**config.mk**
```make
export PLATFORM = asap7
export DESIGN_NAME = mad_out_port_fifo
export DESIGN_NICKNAME = d
export VERILOG_FILES = /design/src/rtl/mad_pkg.sv /design/src/rtl/mad_fifo_mem.sv /design/src/rtl/mad_out_port_fifo.sv
export SDC_FILE = /design/constraint.sdc
export NUM_CORES = 1
export LEC_CHECK = 0
export BUFFER_PORTS_ARGS = -buffer_cell BUFx4_ASAP7_75t_R
export CORE_MARGIN = 2
export CORE_UTILIZATION = 30
export CORNER = BC
export DETAILED_ROUTE_END_ITERATION = 12
export HOLD_SLACK_MARGIN = 3.0
export PLACE_DENSITY = 0.51
export REMOVE_ABC_BUFFERS = 1
export SYNTH_ARGS = -nofsm -noshare
export SYNTH_HDL_FRONTEND = slang
export SYNTH_SLANG_ARGS = --single-unit
```
**constraint.sdc**
```tcl
# times in ps, capacitances in fF
create_clock -name Clk -period 459 [get_ports Clk]
set_input_delay 114.75 -clock Clk [delete_from_list [all_inputs] [get_ports Clk]]
set_output_delay 114.75 -clock Clk [all_outputs]
set_load 0.5 [all_outputs]
```
**src/rtl/mad_pkg.sv**
```systemverilog
// rtl/mad_pkg.sv - shared defaults and helpers for the MAD processor output path
package mad_pkg;

  // Processor Out port word width and default output FIFO depth
  localparam int WORD_W         = 16;
  localparam int OUT_FIFO_DEPTH = 8;

  // Width of the optional dropped-word counter
  localparam int OVF_CNT_W      = 8;

  // Saturating increment for the dropped-word counter
  function automatic logic [OVF_CNT_W-1:0] sat_inc(input logic [OVF_CNT_W-1:0] v);
    if (&v) begin
      return v;
    end
    return v + 1'b1;
  endfunction

endpackage

```
**src/rtl/mad_fifo_mem.sv**
```systemverilog
// rtl/mad_fifo_mem.sv - DEPTH x WIDTH storage, one write port, one asynchronous read port
module mad_fifo_mem #(
  parameter int WIDTH = 16,
  parameter int DEPTH = 8,
  parameter int AW    = $clog2(DEPTH)
) (
  input  logic             Clk,
  input  logic             we_i,
  input  logic [AW-1:0]    waddr_i,
  input  logic [WIDTH-1:0] wdata_i,
  input  logic [AW-1:0]    raddr_i,
  output logic [WIDTH-1:0] rdata_o
);

  logic [WIDTH-1:0] mem_q [DEPTH];

  // Storage is intentionally unreset; only the pointers define what is valid
  always_ff @(posedge Clk) begin
    if (we_i) begin
      mem_q[waddr_i] <= wdata_i;
    end
  end

  assign rdata_o = mem_q[raddr_i];

endmodule

```
**src/rtl/mad_out_port_fifo.sv**
```systemverilog
// rtl/mad_out_port_fifo.sv - processor Out port FIFO; optional MAD_OUT_FIFO_OVF_CNT_EN adds ovf_cnt
module mad_out_port_fifo
  import mad_pkg::*;
#(
  parameter int WIDTH = WORD_W,
  parameter int DEPTH = OUT_FIFO_DEPTH
) (
  input  logic                     Clk,
  input  logic                     Rst,
  input  logic [WIDTH-1:0]         out_data,
  input  logic                     out_we,
  output logic [WIDTH-1:0]         m_data,
  output logic                     m_valid,
  input  logic                     m_ready,
  output logic [$clog2(DEPTH):0]   count,
  output logic                     full,
  output logic                     ovf,
  input  logic                     ovf_clr
`ifdef MAD_OUT_FIFO_OVF_CNT_EN
  ,
  output logic [OVF_CNT_W-1:0]     ovf_cnt
`endif
);

  localparam int AW = $clog2(DEPTH);
  localparam int CW = AW + 1;

  logic [AW-1:0] wr_ptr_q, wr_ptr_d;
  logic [AW-1:0] rd_ptr_q, rd_ptr_d;
  logic [CW-1:0] count_q,  count_d;
  logic          ovf_q,    ovf_d;

  logic pop;
  logic push;
  logic drop;

  assign full    = (count_q == CW'(DEPTH));
  assign m_valid = (count_q != '0);
  assign count   = count_q;
  assign ovf     = ovf_q;

  // A pop frees a slot in the same cycle, so a write at full is still taken
  assign pop  = m_valid && m_ready;
  assign push = out_we && (!full || pop);
  assign drop = out_we && full && !pop;

  mad_fifo_mem #(
    .WIDTH (WIDTH),
    .DEPTH (DEPTH),
    .AW    (AW)
  ) u_mem (
    .Clk     (Clk),
    .we_i    (push),
    .waddr_i (wr_ptr_q),
    .wdata_i (out_data),
    .raddr_i (rd_ptr_q),
    .rdata_o (m_data)
  );

  // Next-state for pointers, occupancy and the sticky overflow flag
  always_comb begin
    wr_ptr_d = wr_ptr_q;
    rd_ptr_d = rd_ptr_q;
    count_d  = count_q;
    ovf_d    = ovf_q;

    // DEPTH is a power of two, so natural pointer overflow is the modulo wrap
    if (push) begin
      wr_ptr_d = wr_ptr_q + 1'b1;
    end
    if (pop) begin
      rd_ptr_d = rd_ptr_q + 1'b1;
    end

    case ({push, pop})
      2'b10:   count_d = count_q + 1'b1;
      2'b01:   count_d = count_q - 1'b1;
      default: count_d = count_q;
    endcase

    // A new overflow takes priority over a coincident clear
    if (drop) begin
      ovf_d = 1'b1;
    end else if (ovf_clr) begin
      ovf_d = 1'b0;
    end
  end

  // State register; reset discards all queued words immediately
  always_ff @(posedge Clk or negedge Rst) begin
    if (!Rst) begin
      wr_ptr_q <= '0;
      rd_ptr_q <= '0;
      count_q  <= '0;
      ovf_q    <= 1'b0;
    end else begin
      wr_ptr_q <= wr_ptr_d;
      rd_ptr_q <= rd_ptr_d;
      count_q  <= count_d;
      ovf_q    <= ovf_d;
    end
  end

`ifdef MAD_OUT_FIFO_OVF_CNT_EN
  logic [OVF_CNT_W-1:0] ovf_cnt_q, ovf_cnt_d;

  // Dropped-word counter, saturating; increment wins over a coincident clear
  always_comb begin
    ovf_cnt_d = ovf_cnt_q;
    if (drop) begin
      ovf_cnt_d = sat_inc(ovf_cnt_q);
    end else if (ovf_clr) begin
      ovf_cnt_d = '0;
    end
  end

  // Dropped-word counter register
  always_ff @(posedge Clk or negedge Rst) begin
    if (!Rst) begin
      ovf_cnt_q <= '0;
    end else begin
      ovf_cnt_q <= ovf_cnt_d;
    end
  end

  assign ovf_cnt = ovf_cnt_q;
`endif

endmodule

```
==> results of run 1 <==
==> synth_stat cells (all sizes together) (2+ instances only) <==
| master | count | area, µm² |
|---|---|---|
| AND5 | 2 | 0.233 |
| OR4 | 4 | 0.408 |
| DFFHQN | 128 | 37.3 |
| OR2 | 4 | 0.437 |
| AND3 | 70 | 6.12 |
| AND2 | 7 | 0.787 |
| AND4 | 7 | 0.714 |
| DFFASRHQN | 11 | 4.17 |
| NOR2 | 36 | 3.15 |
| OR3 | 19 | 1.66 |
| INV | 96 | 4.23 |
| AOI21 | 31 | 3.62 |
| BUF | 65 | 6.34 |
| OA211 | 53 | 6.18 |
| OAI21 | 4 | 0.467 |
| OA21 | 34 | 3.47 |
| AO21 | 146 | 13.4 |
| XNOR2 | 3 | 0.481 |
| NAND2 | 72 | 6.59 |
==> cells in the final DEF, fill, tap and decap left out, types with 4 or more instances in the layout <==
master,n
NOR2x1,36
AO21x2,46
DFFHQNx1,128
BUFx4,44
BUFx10,16
BUFx3,6
AND2x2,4
NAND2x2,5
AOI21x1,31
AND3x1,70
OA21x2,34
OR4x1,4
OA211x2,53
NAND2x1,67
AO21x1,100
AND4x1,7
INVx3,5
INVx1,95
TIEHIx1,11
OAI21x1,4
DFFASRHQNx1,11
OR3x1,19
==> per-stage QoR <==
step,util (%),std cells,power (mW),TNS (ps)
CTS,33.1,960,2.81,0
global placement,31.5,928,2.34,0
global route,33.1,960,2.90,0
floorplan,-,744,2.10,-512
finish,33.1,960,2.80,0
detailed placement,31.5,928,2.34,0
==> cell type report <==
cell class	count	share of cell area [%]
clock buffer	24	4.15
clock inverter	8	0.614
inverter	96	3.87
multi-input combinational	498	44.7
sequential	139	38.0
tap	134	3.58
tie	11	0.441
timing repair buffer	50	4.63
==> worst max-delay path, delay by kind of cell (launching register included) <==
family	cells	cell delay (ps)
AO/OA/AOI/OAI	2	77
buffers and inverters	2	75
flip-flops	1	43
AND/OR/NAND/NOR	1	21
==> power by group <==
| part | switching (mW) | internal (mW) |
|---|---|---|
| combinational | 0.586 | 0.716 |
| clock | 0.196 | 0.280 |
| sequential | 0.155 | 0.866 |
| total | 0.937 | 1.86 |
==> flip-flops by register name, indices dropped and copies added (netlist names) <==
register     flops
u_mem.mem_q    128
count            4
rd_ptr_q         3
wr_ptr_q         3
ovf              1
==> cell families (layout without fill, tap and decap cells) <==
| family | after synthesis | after routing | share of synthesized area, % |
|---|---|---|---|
| AO/OA/AOI/OAI | 271 | 271 | 27.4 |
| AND/OR/NAND/NOR | 223 | 223 | 20.3 |
| buffers and inverters | 161 | 178 | 10.5 |
| flip-flops | 139 | 139 | 41.1 |
| XOR/XNOR | 3 | 3 | 0.477 |
| adder cells (fa/ha/maj) | 1 | 1 | 0.202 |
| other | 1 | 11 | 0.0433 |
==> path summary, 6_finish.rpt <==
path	to
max	m_data[1]
min	u_mem.mem_q[7][0]
max reg2reg	u_mem.mem_q[2][11]
min reg2reg	u_mem.mem_q[7][0]
max in group asynchronous	wr_ptr_q[1]
min in group asynchronous	count[2]
==> per-layer routing <==
metal / vias to the layer above / track usage, % / routed length [µm]
M7: - / 0 / 0
M6: 0 / 0 / 0
M5: 0 / 1.21 / 45
M4: 46 / 1.65 / 166
M3: 307 / 10.7 / 1100
M2: 3916 / 13.9 / 1050
M1: 2711 / - / -
==> metrics.md, run 1 <==
| Metric | Value |
|---|---|
| Area taken by flip-flops and latches | between 40 and 50 µm² |
| Mapped Area | 101 µm² |
| Hold Fails Final Rpt | 0 |
| Synthesis-to-layout area growth | 8.19% |
| Post-detailed-route via-to-cell ratio | 7.27 |
| Number of hold-repair buffers added at the cts stage | 0 |
| Number of cells traversed by the worst register-to-register path | 5 |
| Static leakage | 63.9 nW |
| Vias after detailed routing | 6980 |
| Delay of the slowest cell on the worst path | 64 ps |
| Starting density of the core | 30.6% |
| Worst reg-to-reg setup slack | between 150 and 200 ps |
| Min-Delay Path Class | flop to flop |
| Clock tree from TritonCTS | done |
| Clk pin slew, worst setup/hold paths | ~13 ps |
| Die X-Extent | 22.3 µm |
| Number of stages on the worst hold path | 2 |
| Req. time, crit path | 344 ps |
| Critical Path AT | 300 ps |
| Final WL | 2.37 mm |
| Multi-input combinational cell area | 48.8 µm² |
| Post-Syn Area per Cell | around 0.13 µm² |
| Hold_sp | u_mem.mem_q[7][0] |
| Worst slack at placement | between 100 and 150 ps |
| Clk Tree Root Cell | BUFx4 |
| DRT Pass-1 Iters | 4 |
| Power per cell area | 25600 mW/mm² |
| Source-to-sink clock delay at the later pin of the worst-skew pair | 61 ps |
| Fmax | between 2 and 2.5 GHz |
| CTS HTree Levels | 4 |
| Clk sink count | between 100 and 150 |
| Post-Route Hold Slack | 44.9 ps |
| Unrepaired setup endpoints after global routing | false |
| Instance count of the mapped netlist | 799 |
| Setup Skew | 3.72 ps |
| Actual transition at the worst max-transition pin | between 150 and 200 ps |
| Bufs on Longest Clock Path | 2 |
| Worst flop-to-flop path startpoint | count[0] |
| All-layer global routing usage | 5.66% |
| Status | completed |
| Std cell rows | 67 |
| Worst Setup Start Kind | flop |
| Global placer's final weighted congestion | between 0.5 and 0.6 |
| Max Cap Viol | 0 |
| Period Utilization, post-route | 90.4% |
| Overall overflow remaining after global route | 0 |
| Final #Nets | ~840 |
| Number of buffers inserted by post-CTS setup repair | 0 |
| Vias in the first global route | 6056 |
| Slew margin rel. | 48.1% |
| Kind of critical path | flop to output pin |
| Warnings from Yosys | 1 |
| Initial DRC Count | 162 |
| DR DRC count | 0 |
| Total of buffers placed on input and output ports | 43 |
| Final critical delay including setup and external delays | 415 ps |
| Wire length per cell | between 2 and 2.5 µm |
| Crit path max-delay cell type | OA211x2 |
| Synth Register Bits | around 140 |
| Pin count of the biggest net entering global routing | 95 |
| Endpoint class of the critical path | output pin |
| Fin worst setup slack | 44.0 ps |
| Cell area after placement | 104 µm² |
| Number of top-level pins | 44 |
| Proportion of synthesized chip area in sequential cells | 41.1% |
| Cells traversed along the worst timing path | BUFx3 > OA211x2 > OR3x1 > OA21x2 > BUFx4 |
| Number of slew-limit violations in the final report | 0 |
| Die height | 22.3 µm |
| Leading register cell type out of synthesis | DFFHQNx1 |
| Source of the critical timing path | rd_ptr_q[0] |
| Antenna diode count | 0 |
| Number of nets with antenna violations after routing | 0 |
| First-pass GRT wire length | 3.52 mm |
| Core region area | ~330 µm² |
| Largest voltage drop on the vdd net | 4.66 mV |
| Ys async rst share | between 7 and 8% |
| Clock buffers created by TritonCTS | 17 |
| Die footprint | 499 µm² |
| Distinct cell type count of the synthesized netlist | 34 |
| HPWL reported at the end of detailed placement | between 1 and 1.5 mm |
| Share of post-route cells with drive strength above 1 | ~29% |
| Critical path fanouts, max | 70 |
| Post_cts resized | 0 |
| Final setup fails | 0 |
| Final cell area excluding filler cells | roughly 110 µm² |
| Final-layout fill cell count | between 1500 and 2000 |
Note: power is estimated with default switching activity, not from simulation.
==> run 2: changes to the inputs <==
==> constraint.sdc (replaced) <==
# times in ps, capacitances in fF
create_clock -name Clk -period 470 [get_ports Clk]
set_input_delay 117.5 -clock Clk [delete_from_list [all_inputs] [get_ports Clk]]
set_output_delay 117.5 -clock Clk [all_outputs]
set_load 0.5 [all_outputs]
==> run 2 against run 1 <==
Against the previous run:
- non-clock buffer count shrank 1
- sequential power is essentially flat
- clock-buffer cell count grew 4
- hold slack gained 0.11 ps
- first-iteration DRC count grew 28%
- critical path depth is the same
- core utilization grew 0.41 points
- cell count shrank 0.10%
- register-to-register slack gained 3 ps
==> metrics.md, run 2 (same netlist as run 1, synthesis figures left out) <==
| Metric | Value |
|---|---|
| Worst reg-to-reg setup slack | 194 ps (+3 ps) |
| Die X-Extent | 22.3 µm (unchanged) |
| Number of nets with antenna violations after routing | 0 (unchanged) |
| Vias in the first global route | 6103 (+0.78%) |
| Die height | 22.3 µm (unchanged) |
| First-pass GRT wire length | 3.56 mm (+1.1%) |
| Total of buffers placed on input and output ports | 43 (unchanged) |
| HPWL reported at the end of detailed placement | 1.39 mm (-0.73%) |
| Status | completed |
| Cell area after placement | 104 µm² (about the same) |
| Clock tree from TritonCTS | done |
| Global placer's final weighted congestion | 0.534 (+0.21%) |
| Cell family with most CP delay | compound AO/OA/AOI/OAI gates |
| All-layer global routing usage | 5.74% (+0.082 points) |
| Hold Fails Final Rpt | 0 (unchanged) |
| Max FFs per register | 128 (unchanged) |
| Endpoint class of the critical path | output pin |
| Core region area | 330 µm² (unchanged) |
| Unrepaired setup endpoints after global routing | false |
| Min-Delay Path Class | flop to flop |
| Worst flop-to-flop path startpoint | wr_ptr_q[2] |
| Largest voltage drop on the vdd net | 5.69 mV (+22%) |
| Cells traversed along the worst timing path | BUFx6f > OA211x2 > OR3x1 > OA21x2 > BUFx4 |
| Synthesis-to-layout area growth | 9.52% |
| DRT Pass-1 Iters | 4 (unchanged) |
| Final cell area excluding filler cells | 111 µm² (+1.2%) |
| Worst Setup Start Kind | flop |
| Overall overflow remaining after global route | 0 (unchanged) |
| Post-Route Hold Slack | 45.0 ps (+0.114 ps) |
| Slew margin rel. | 25.2% (-23 points) |
| Clock buffers created by TritonCTS | 17 (unchanged) |
| Post_cts resized | 0 (unchanged) |
| Critical path fanouts, max | 94 (+34%) |
| Clk pin slew, worst setup/hold paths | 13 ps (about the same) |
| Actual transition at the worst max-transition pin | 239 ps (+73.1 ps) |
| DR DRC count | 0 (unchanged) |
| Number of slew-limit violations in the final report | 0 (unchanged) |
| Delay of the slowest cell on the worst path | 63 ps (about the same) |
| Req. time, crit path | 353 ps (+8 ps) |
| Number of cells traversed by the worst register-to-register path | 4 (-1) |
| Final critical delay including setup and external delays | 424 ps |
| Number of hold-repair buffers added at the cts stage | 0 (unchanged) |
| Most common cell after layout, fill and taps aside | DFFHQNx1 |
| Number of buffers inserted by post-CTS setup repair | 0 (unchanged) |
| Total power draw | 2.85 mW (+1.7%) |
| Register containing the most flip-flops in the final layout | u_mem.mem_q |
| Die footprint | 499 µm² (unchanged) |
| Wire length per cell | 2.51 µm (+1.8%) |
| Capturing point of the worst reg2reg path | u_mem.mem_q[5][4] |
| Fin worst setup slack | 46.4 ps (+2.38 ps) |
| Number of top-level pins | 44 (unchanged) |
| Final WL | 2.41 mm (+1.7%) |
| Worst slack at placement | 123 ps (+7.33 ps) |
| Pin count of the biggest net entering global routing | 95 (unchanged) |
| Period Utilization, post-route | 90.1% |
| Starting density of the core | 30.6% (unchanged) |
| Static leakage | 65.4 nW (+2.3%) |
| Final setup fails | 0 (unchanged) |
| Max Cap Viol | 0 (unchanged) |
| Clk Tree Root Cell | BUFx4 |
| Fmax | 2.36 GHz |
| Source-to-sink clock delay at the later pin of the worst-skew pair | 62 ps (about the same) |
| Last element of the critical path | m_data[12] |
| Initial DRC Count | 208 (+28%) |
| Critical Path AT | 306 ps (+6 ps) |
| Final #Nets | 834 (-0.12%) |
| Post-detailed-route via-to-cell ratio | 7.31 (+0.53%) |
| Bufs on Longest Clock Path | 2 (unchanged) |
| Std cell rows | 67 (unchanged) |
| Antenna diode count | 0 (unchanged) |
| Setup Skew | 4.21 ps (+0.487 ps) |
| Clk sink count | 139 (unchanged) |
| Commonest non-fill, non-tap cells in the layout | 128 x DFFHQNx1, 100 x AO21x1, 95 x INVx1, 70 x AND3x1, 67 x NAND2x1 |
| Vias after detailed routing | 7010 (+0.43%) |
| Share of post-route cells with drive strength above 1 | 28.5% (-0.087 points) |
| Source of the critical timing path | rd_ptr_q[1] |
| Setup TNS | 0 ps (unchanged) |
| Crit. path cell count | 5 (unchanged) |
| Crit path max-delay cell type | OA211x2 |
| CTS HTree Levels | 4 (unchanged) |
| Buffering stage count on the worst path with inverters included | 2 (unchanged) |
| Power per cell area | 25800 mW/mm² (+0.49%) |
| Kind of critical path | flop to output pin |
[run 2: cell count changes in the layout (fill, tap and decap cells not counted)]
cell    previous run  this run
INVx2              1         0
INVx3              5         4
BUFx12             1         4
BUFx4f             3         1
INVx6              1         0
BUFx24             1         4
BUFx3              6         5
INVx5              2         1
[run 2: worst min-delay path by stage]
stage | end | cells past startpoint | from | slack [ps]
final | u_mem.mem_q[7][0] | 2 | u_mem.mem_q[7][0] | 45
after global placement | u_mem.mem_q[7][0] | 2 | u_mem.mem_q[7][0] | 44
after floorplan | u_mem.mem_q[2][0] | 2 | u_mem.mem_q[2][0] | 43
after detailed placement | u_mem.mem_q[7][4] | 2 | u_mem.mem_q[7][4] | 45
after CTS | u_mem.mem_q[7][4] | 2 | u_mem.mem_q[7][4] | 45
after global routing | u_mem.mem_q[7][1] | 2 | u_mem.mem_q[7][1] | 47
[run 2: layer usage]
layer  up-vias  wire length [µm]  track usage (%)
M1        2709                 -                -
M3         285              1110             10.9
M4          48               140             1.63
M2        3968              1100             14.0
M6           0                 0                0
M7           -                 0                0
M5           0                55             1.42
[run 2: layout make-up]
type,instances,area (µm²)
Timing Repair Buffer,49,4.97
Multi-Input combinational cell,498,48.8
Clock inverter,4,0.321
Inverter,96,4.23
Fill cell,1593,220
Clock buffer,28,6.31
Sequential cell,139,41.5
Tie cell,11,0.481
Tap cell,134,3.91
[run 2: worst register-to-register path, stage by stage (launching register included)]
cell,delay (ps)
DFFASRHQNx1,61
INVx3,43
AND4x1,85
NAND2x2,54
AO21x1,28
[run 2: power breakdown]
part	leakage (nW)	switching (mW)	internal [mW]
combinational	38.0	0.575	0.698
sequential	21.0	0.152	0.845
clock	6.35	0.191	0.385
total	65.4	0.918	1.93
[run 2: through the flow]
stage          cells  utilization, %
2_1_floorplan    744               -
3_3_place_gp     927            31.5
3_5_place_dp     927            31.5
4_1_cts          959            33.5
5_1_grt          959            33.5
6_report         959            33.5
==> run 3: changes to the inputs <==
--- a/config.mk
+++ b/config.mk
@@ -11,8 +11,10 @@
 export CORNER = BC
 export DETAILED_ROUTE_END_ITERATION = 12
 export HOLD_SLACK_MARGIN = 3.0
-export PLACE_DENSITY = 0.51
+export PLACE_DENSITY = 0.53
 export REMOVE_ABC_BUFFERS = 1
 export SYNTH_ARGS = -nofsm -noshare
 export SYNTH_HDL_FRONTEND = slang
+export SYNTH_HIERARCHICAL = 1
+export SYNTH_MINIMUM_KEEP_SIZE = 0
 export SYNTH_SLANG_ARGS = --single-unit
==> constraint.sdc (replaced) <==
# times in ps, capacitances in fF
create_clock -name Clk -period 360 [get_ports Clk]
set_input_delay 90 -clock Clk [delete_from_list [all_inputs] [get_ports Clk]]
set_output_delay 90 -clock Clk [all_outputs]
set_load 0.5 [all_outputs]
==> run 3 against run 2 <==
Against the previous run:
- combinational power increased by 20%
- sequential cell count is the same
- sequential power grew 35%
- critical path depth rose by 1
- synthesized area down 6.1%
- sequential share of layout area grew 1.5 points
- core utilization up 0.68 points
- global-route usage shrank 1.1 points
- non-clock buffer count increased by 9
- power rose by 25%
- worst setup slack lost 33 ps
- first-iteration DRC count fell by 37%
- critical path type unchanged
- largest cell class unchanged
- largest power group unchanged
==> metrics.md, run 3 <==
| Metric | Value |
|---|---|
| Status | completed |
| Number of top-level pins | 44 (unchanged) |
| Post-detailed-route via-to-cell ratio | 6.49 (-11%) |
| Post-layout util | 34.2% (+0.68 points) |
| DR top layer | M5 |
| Dpl cells | 872 (-5.9%) |
| Static leakage | 65.5 nW (+0.18%) |
| Critical path fanouts, max | 30 (-68%) |
| Period Utilization, post-route | 96.4% |
| Starting density of the core | 30.5% (-0.092 points) |
| Synth area leaders | DFFHQNx1 39%, NAND2x1 11%, OA211x2 7.9% |
| Total of buffers placed on input and output ports | 43 (unchanged) |
| Max FFs per register | 128 (unchanged) |
| Buffering stage count on the worst path with inverters included | 3 (+1) |
| Cell area after placement | 99.4 µm² (-4.3%) |
| Final #Nets | 786 (-5.8%) |
| Core region area | 311 µm² (-5.9%) |
| Actual transition at the worst max-transition pin | 121 ps (-118 ps) |
| Final-layout fill cell count | 1482 (-7.0%) |
| Setup TNS | 0 ps (unchanged) |
| Total M3 wirelength after detailed routing | 804 µm (-28%) |
| Delay of the slowest cell on the worst path | 55 ps (-8 ps) |
| M4 wire len | 98 µm (-30%) |
| CTS HTree Levels | 4 (unchanged) |
| Mapped Area | 94.8 µm² (-6.1%) |
| Most repeated cell in the gate-level netlist after synthesis | DFFHQNx1 |
| Cell family with most CP delay | buffers and inverters |
| Synth Register Bits | 139 (unchanged) |
| Worst Setup Start Kind | flop |
| Clk Tree Root Cell | BUFx4 |
| Proportion of synthesized chip area in sequential cells | 43.8% (+2.7 points) |
| Fmax | roughly 2.9 GHz |
| Power per cell area | 33500 mW/mm² (+30%) |
| Most common cell after layout, fill and taps aside | DFFHQNx1 |
| Distinct cell type count of the synthesized netlist | 38 (+12%) |
| Max Cap Viol | 0 (unchanged) |
| Synthesis-to-layout area growth | 12.1% |
| Worst reg-to-reg setup slack | 75 ps (-119 ps) |
| Total power draw | 3.56 mW (+25%) |
| Library cell occupying the most area in the post-synthesis netlist | DFFHQNx1 |
| Vias after detailed routing | 5890 (-16%) |
| Register containing the most flip-flops in the final layout | u_mem/mem_q |
| Largest voltage drop on the vdd net | 6.23 mV (+9.6%) |
| Crit path max-delay cell type | DFFASRHQNx1 |
| First-pass GRT wire length | 2.80 mm (-21%) |
| Worst slack at placement | 64.1 ps (-59.1 ps) |
| Die height | 21.8 µm (-2.6%) |
| Clk sink count | 139 (unchanged) |
| M2 Wirelength | 860 µm (-22%) |
| Post-Syn Area per Cell | 0.131 µm² (+3.9%) |
| Final cell area excluding filler cells | 106 µm² (-3.9%) |
| Final setup fails | 0 (unchanged) |
| Final WL | 1.81 mm (-25%) |
| HPWL reported at the end of detailed placement | 1.13 mm (-19%) |
| Critical Path AT | 257 ps (-49 ps) |
| Clock buffers created by TritonCTS | 17 (unchanged) |
| Min-Delay Path Class | primary input to asynchronous set/reset pin |
| Final critical delay including setup and external delays | 347 ps |
| Number of nets with antenna violations after routing | 0 (unchanged) |
| Clock tree from TritonCTS | done |
| Area share of the largest cell type after synthesis | 39.4% (+2.4 points) |
| Bufs on Longest Clock Path | 2 (unchanged) |
| Post-Route Hold Slack | 27.1 ps (-17.8 ps) |
| Unrepaired setup endpoints after global routing | false |
| Fin worst setup slack | 13.0 ps (-33.4 ps) |
| Overall overflow remaining after global route | 0 (unchanged) |
| Clk pin slew, worst setup/hold paths | 12 ps (about the same) |
| DR DRC count | 0 (unchanged) |
| Share of post-route cells with drive strength above 1 | 30.0% (+1.5 points) |
| Setup Skew | 3.53 ps (-0.679 ps) |
| Wire length per cell | 2.00 µm (-20%) |
| Slew margin rel. | 62.3% (+37 points) |
| Endpoint class of the critical path | output pin |
| Req. time, crit path | 270 ps (-82 ps) |
| Global placer's final weighted congestion | 0.524 (-1.9%) |
| Commonest non-fill, non-tap cells in the layout | 128 x DFFHQNx1, 114 x NAND2x1, 83 x NOR2x1, 82 x INVx1, 81 x AO21x1 |
| Pin count of the biggest net entering global routing | 33 (-65%) |
| Die footprint | 474 µm² (-5.1%) |
| Die X-Extent | 21.8 µm (-2.6%) |
| Ys async rst share | 7.91% (unchanged) |
| Warnings from Yosys | 33 (+32) |
| All-layer global routing usage | 4.60% (-1.1 points) |
| Most numerous cell types in the synthesized netlist | 128 x DFFHQNx1, 114 x NAND2x1, 83 x INVx1, 83 x NOR2x1, 81 x AO21x1 |
| Multi-input combinational cell area | 44.1 µm² (-9.8%) |
| Kind of critical path | flop to output pin |
| DRT Pass-1 Iters | 3 (-1) |
| Initial DRC Count | 131 (-37%) |
| Antenna diode count | 0 (unchanged) |
| Cells traversed along the worst timing path | INVx5 > BUFx6f > NAND2x1 > OA211x2 > OR4x1 > BUFx4 |
| Number of slew-limit violations in the final report | 0 (unchanged) |
| Hold Fails Final Rpt | 0 (unchanged) |
| Final cell count without fillers | 907 (-5.4%) |
| Instance count of the mapped netlist | 722 (-9.6%) |
| Leading register cell type out of synthesis | DFFHQNx1 |
| Std cell rows | 65 (-3.0%) |
| Source-to-sink clock delay at the later pin of the worst-skew pair | 62 ps (about the same) |
| Vias in the first global route | 5359 (-12%) |
| Area taken by flip-flops and latches | 41.5 µm² (unchanged) |
## run 3: cell types whose count changed in the layout (fill, tap and decap cells not counted), sizes merged, moves of 31 or more
cell and change:
AND3 -64, AO21 -64, NOR2 +49, NAND2 +42, AOI21 -31
## run 3: path summary, 6_finish.rpt
kind,start,to,cells after the start
max,rd_ptr_q[0],m_data[13],6
min,Rst,count[3],1
max reg2reg,count[2],u_mem/mem_q[4][13],7
min reg2reg,wr_ptr_q[0],wr_ptr_q[0],1
max in group asynchronous,Rst,rd_ptr_q[2],1
min in group Clk,wr_ptr_q[0],wr_ptr_q[0],1
## run 3: kinds of logic (layout without fill, tap and decap cells)
group                    Yosys count  after routing  share of synthesized area (%)
flip-flops                       139            139                           43.8
AO/OA/AOI/OAI                    199            199                           21.3
buffers and inverters            131            176                           9.66
AND/OR/NAND/NOR                  242            242                           23.5
XOR/XNOR                           9              9                           1.55
other                              1             11                         0.0462
adder cells (fa/ha/maj)            1              1                          0.215
## run 3: final cells by class
type / instances / area share (%)
clock buffer: 21 / 4.47
clock inverter: 11 / 1.63
inverter: 85 / 3.62
multi-input combinational: 451 / 41.5
sequential: 139 / 39.1
tap: 130 / 3.57
tie: 11 / 0.453
timing repair buffer: 58 / 5.64
timing repair inverter: 1 / 0.0549
## run 3: repair_timing
action / CTS / global route
endpoints found under the hold margin: 0 / 0
setup buffers: 0 / 2
gates cloned: 0 / 1
gates resized for setup: 1 / 3
pin swaps: 0 / 0
setup endpoints to repair: 4 / 12
hold buffers: 0 / 0
## run 3: power breakdown
part / leakage (nW) / switching (mW) / internal, mW
Combinational: 39.6 / 0.648 / 0.878
Clock: 5.51 / 0.274 / 0.399
Sequential: 20.4 / 0.240 / 1.11
Total: 65.5 / 1.16 / 2.39
## run 3: per-layer routing
layer  GRT usage, %  up-vias
M4             1.77       33
M6                0        0
M2             11.0     3232
M1                -     2446
M3             8.33      179
M7                0        -
M5             1.39        0
## run 3: worst reg2reg max path, stage delays in order (launching register included)
cell and delay, ps:
DFFASRHQNx1 65, NAND3x2 32, OR3x1 20, AND2x2 25, INVx1 13, OR4x2 68
NAND2x1 35, OA21x2 18
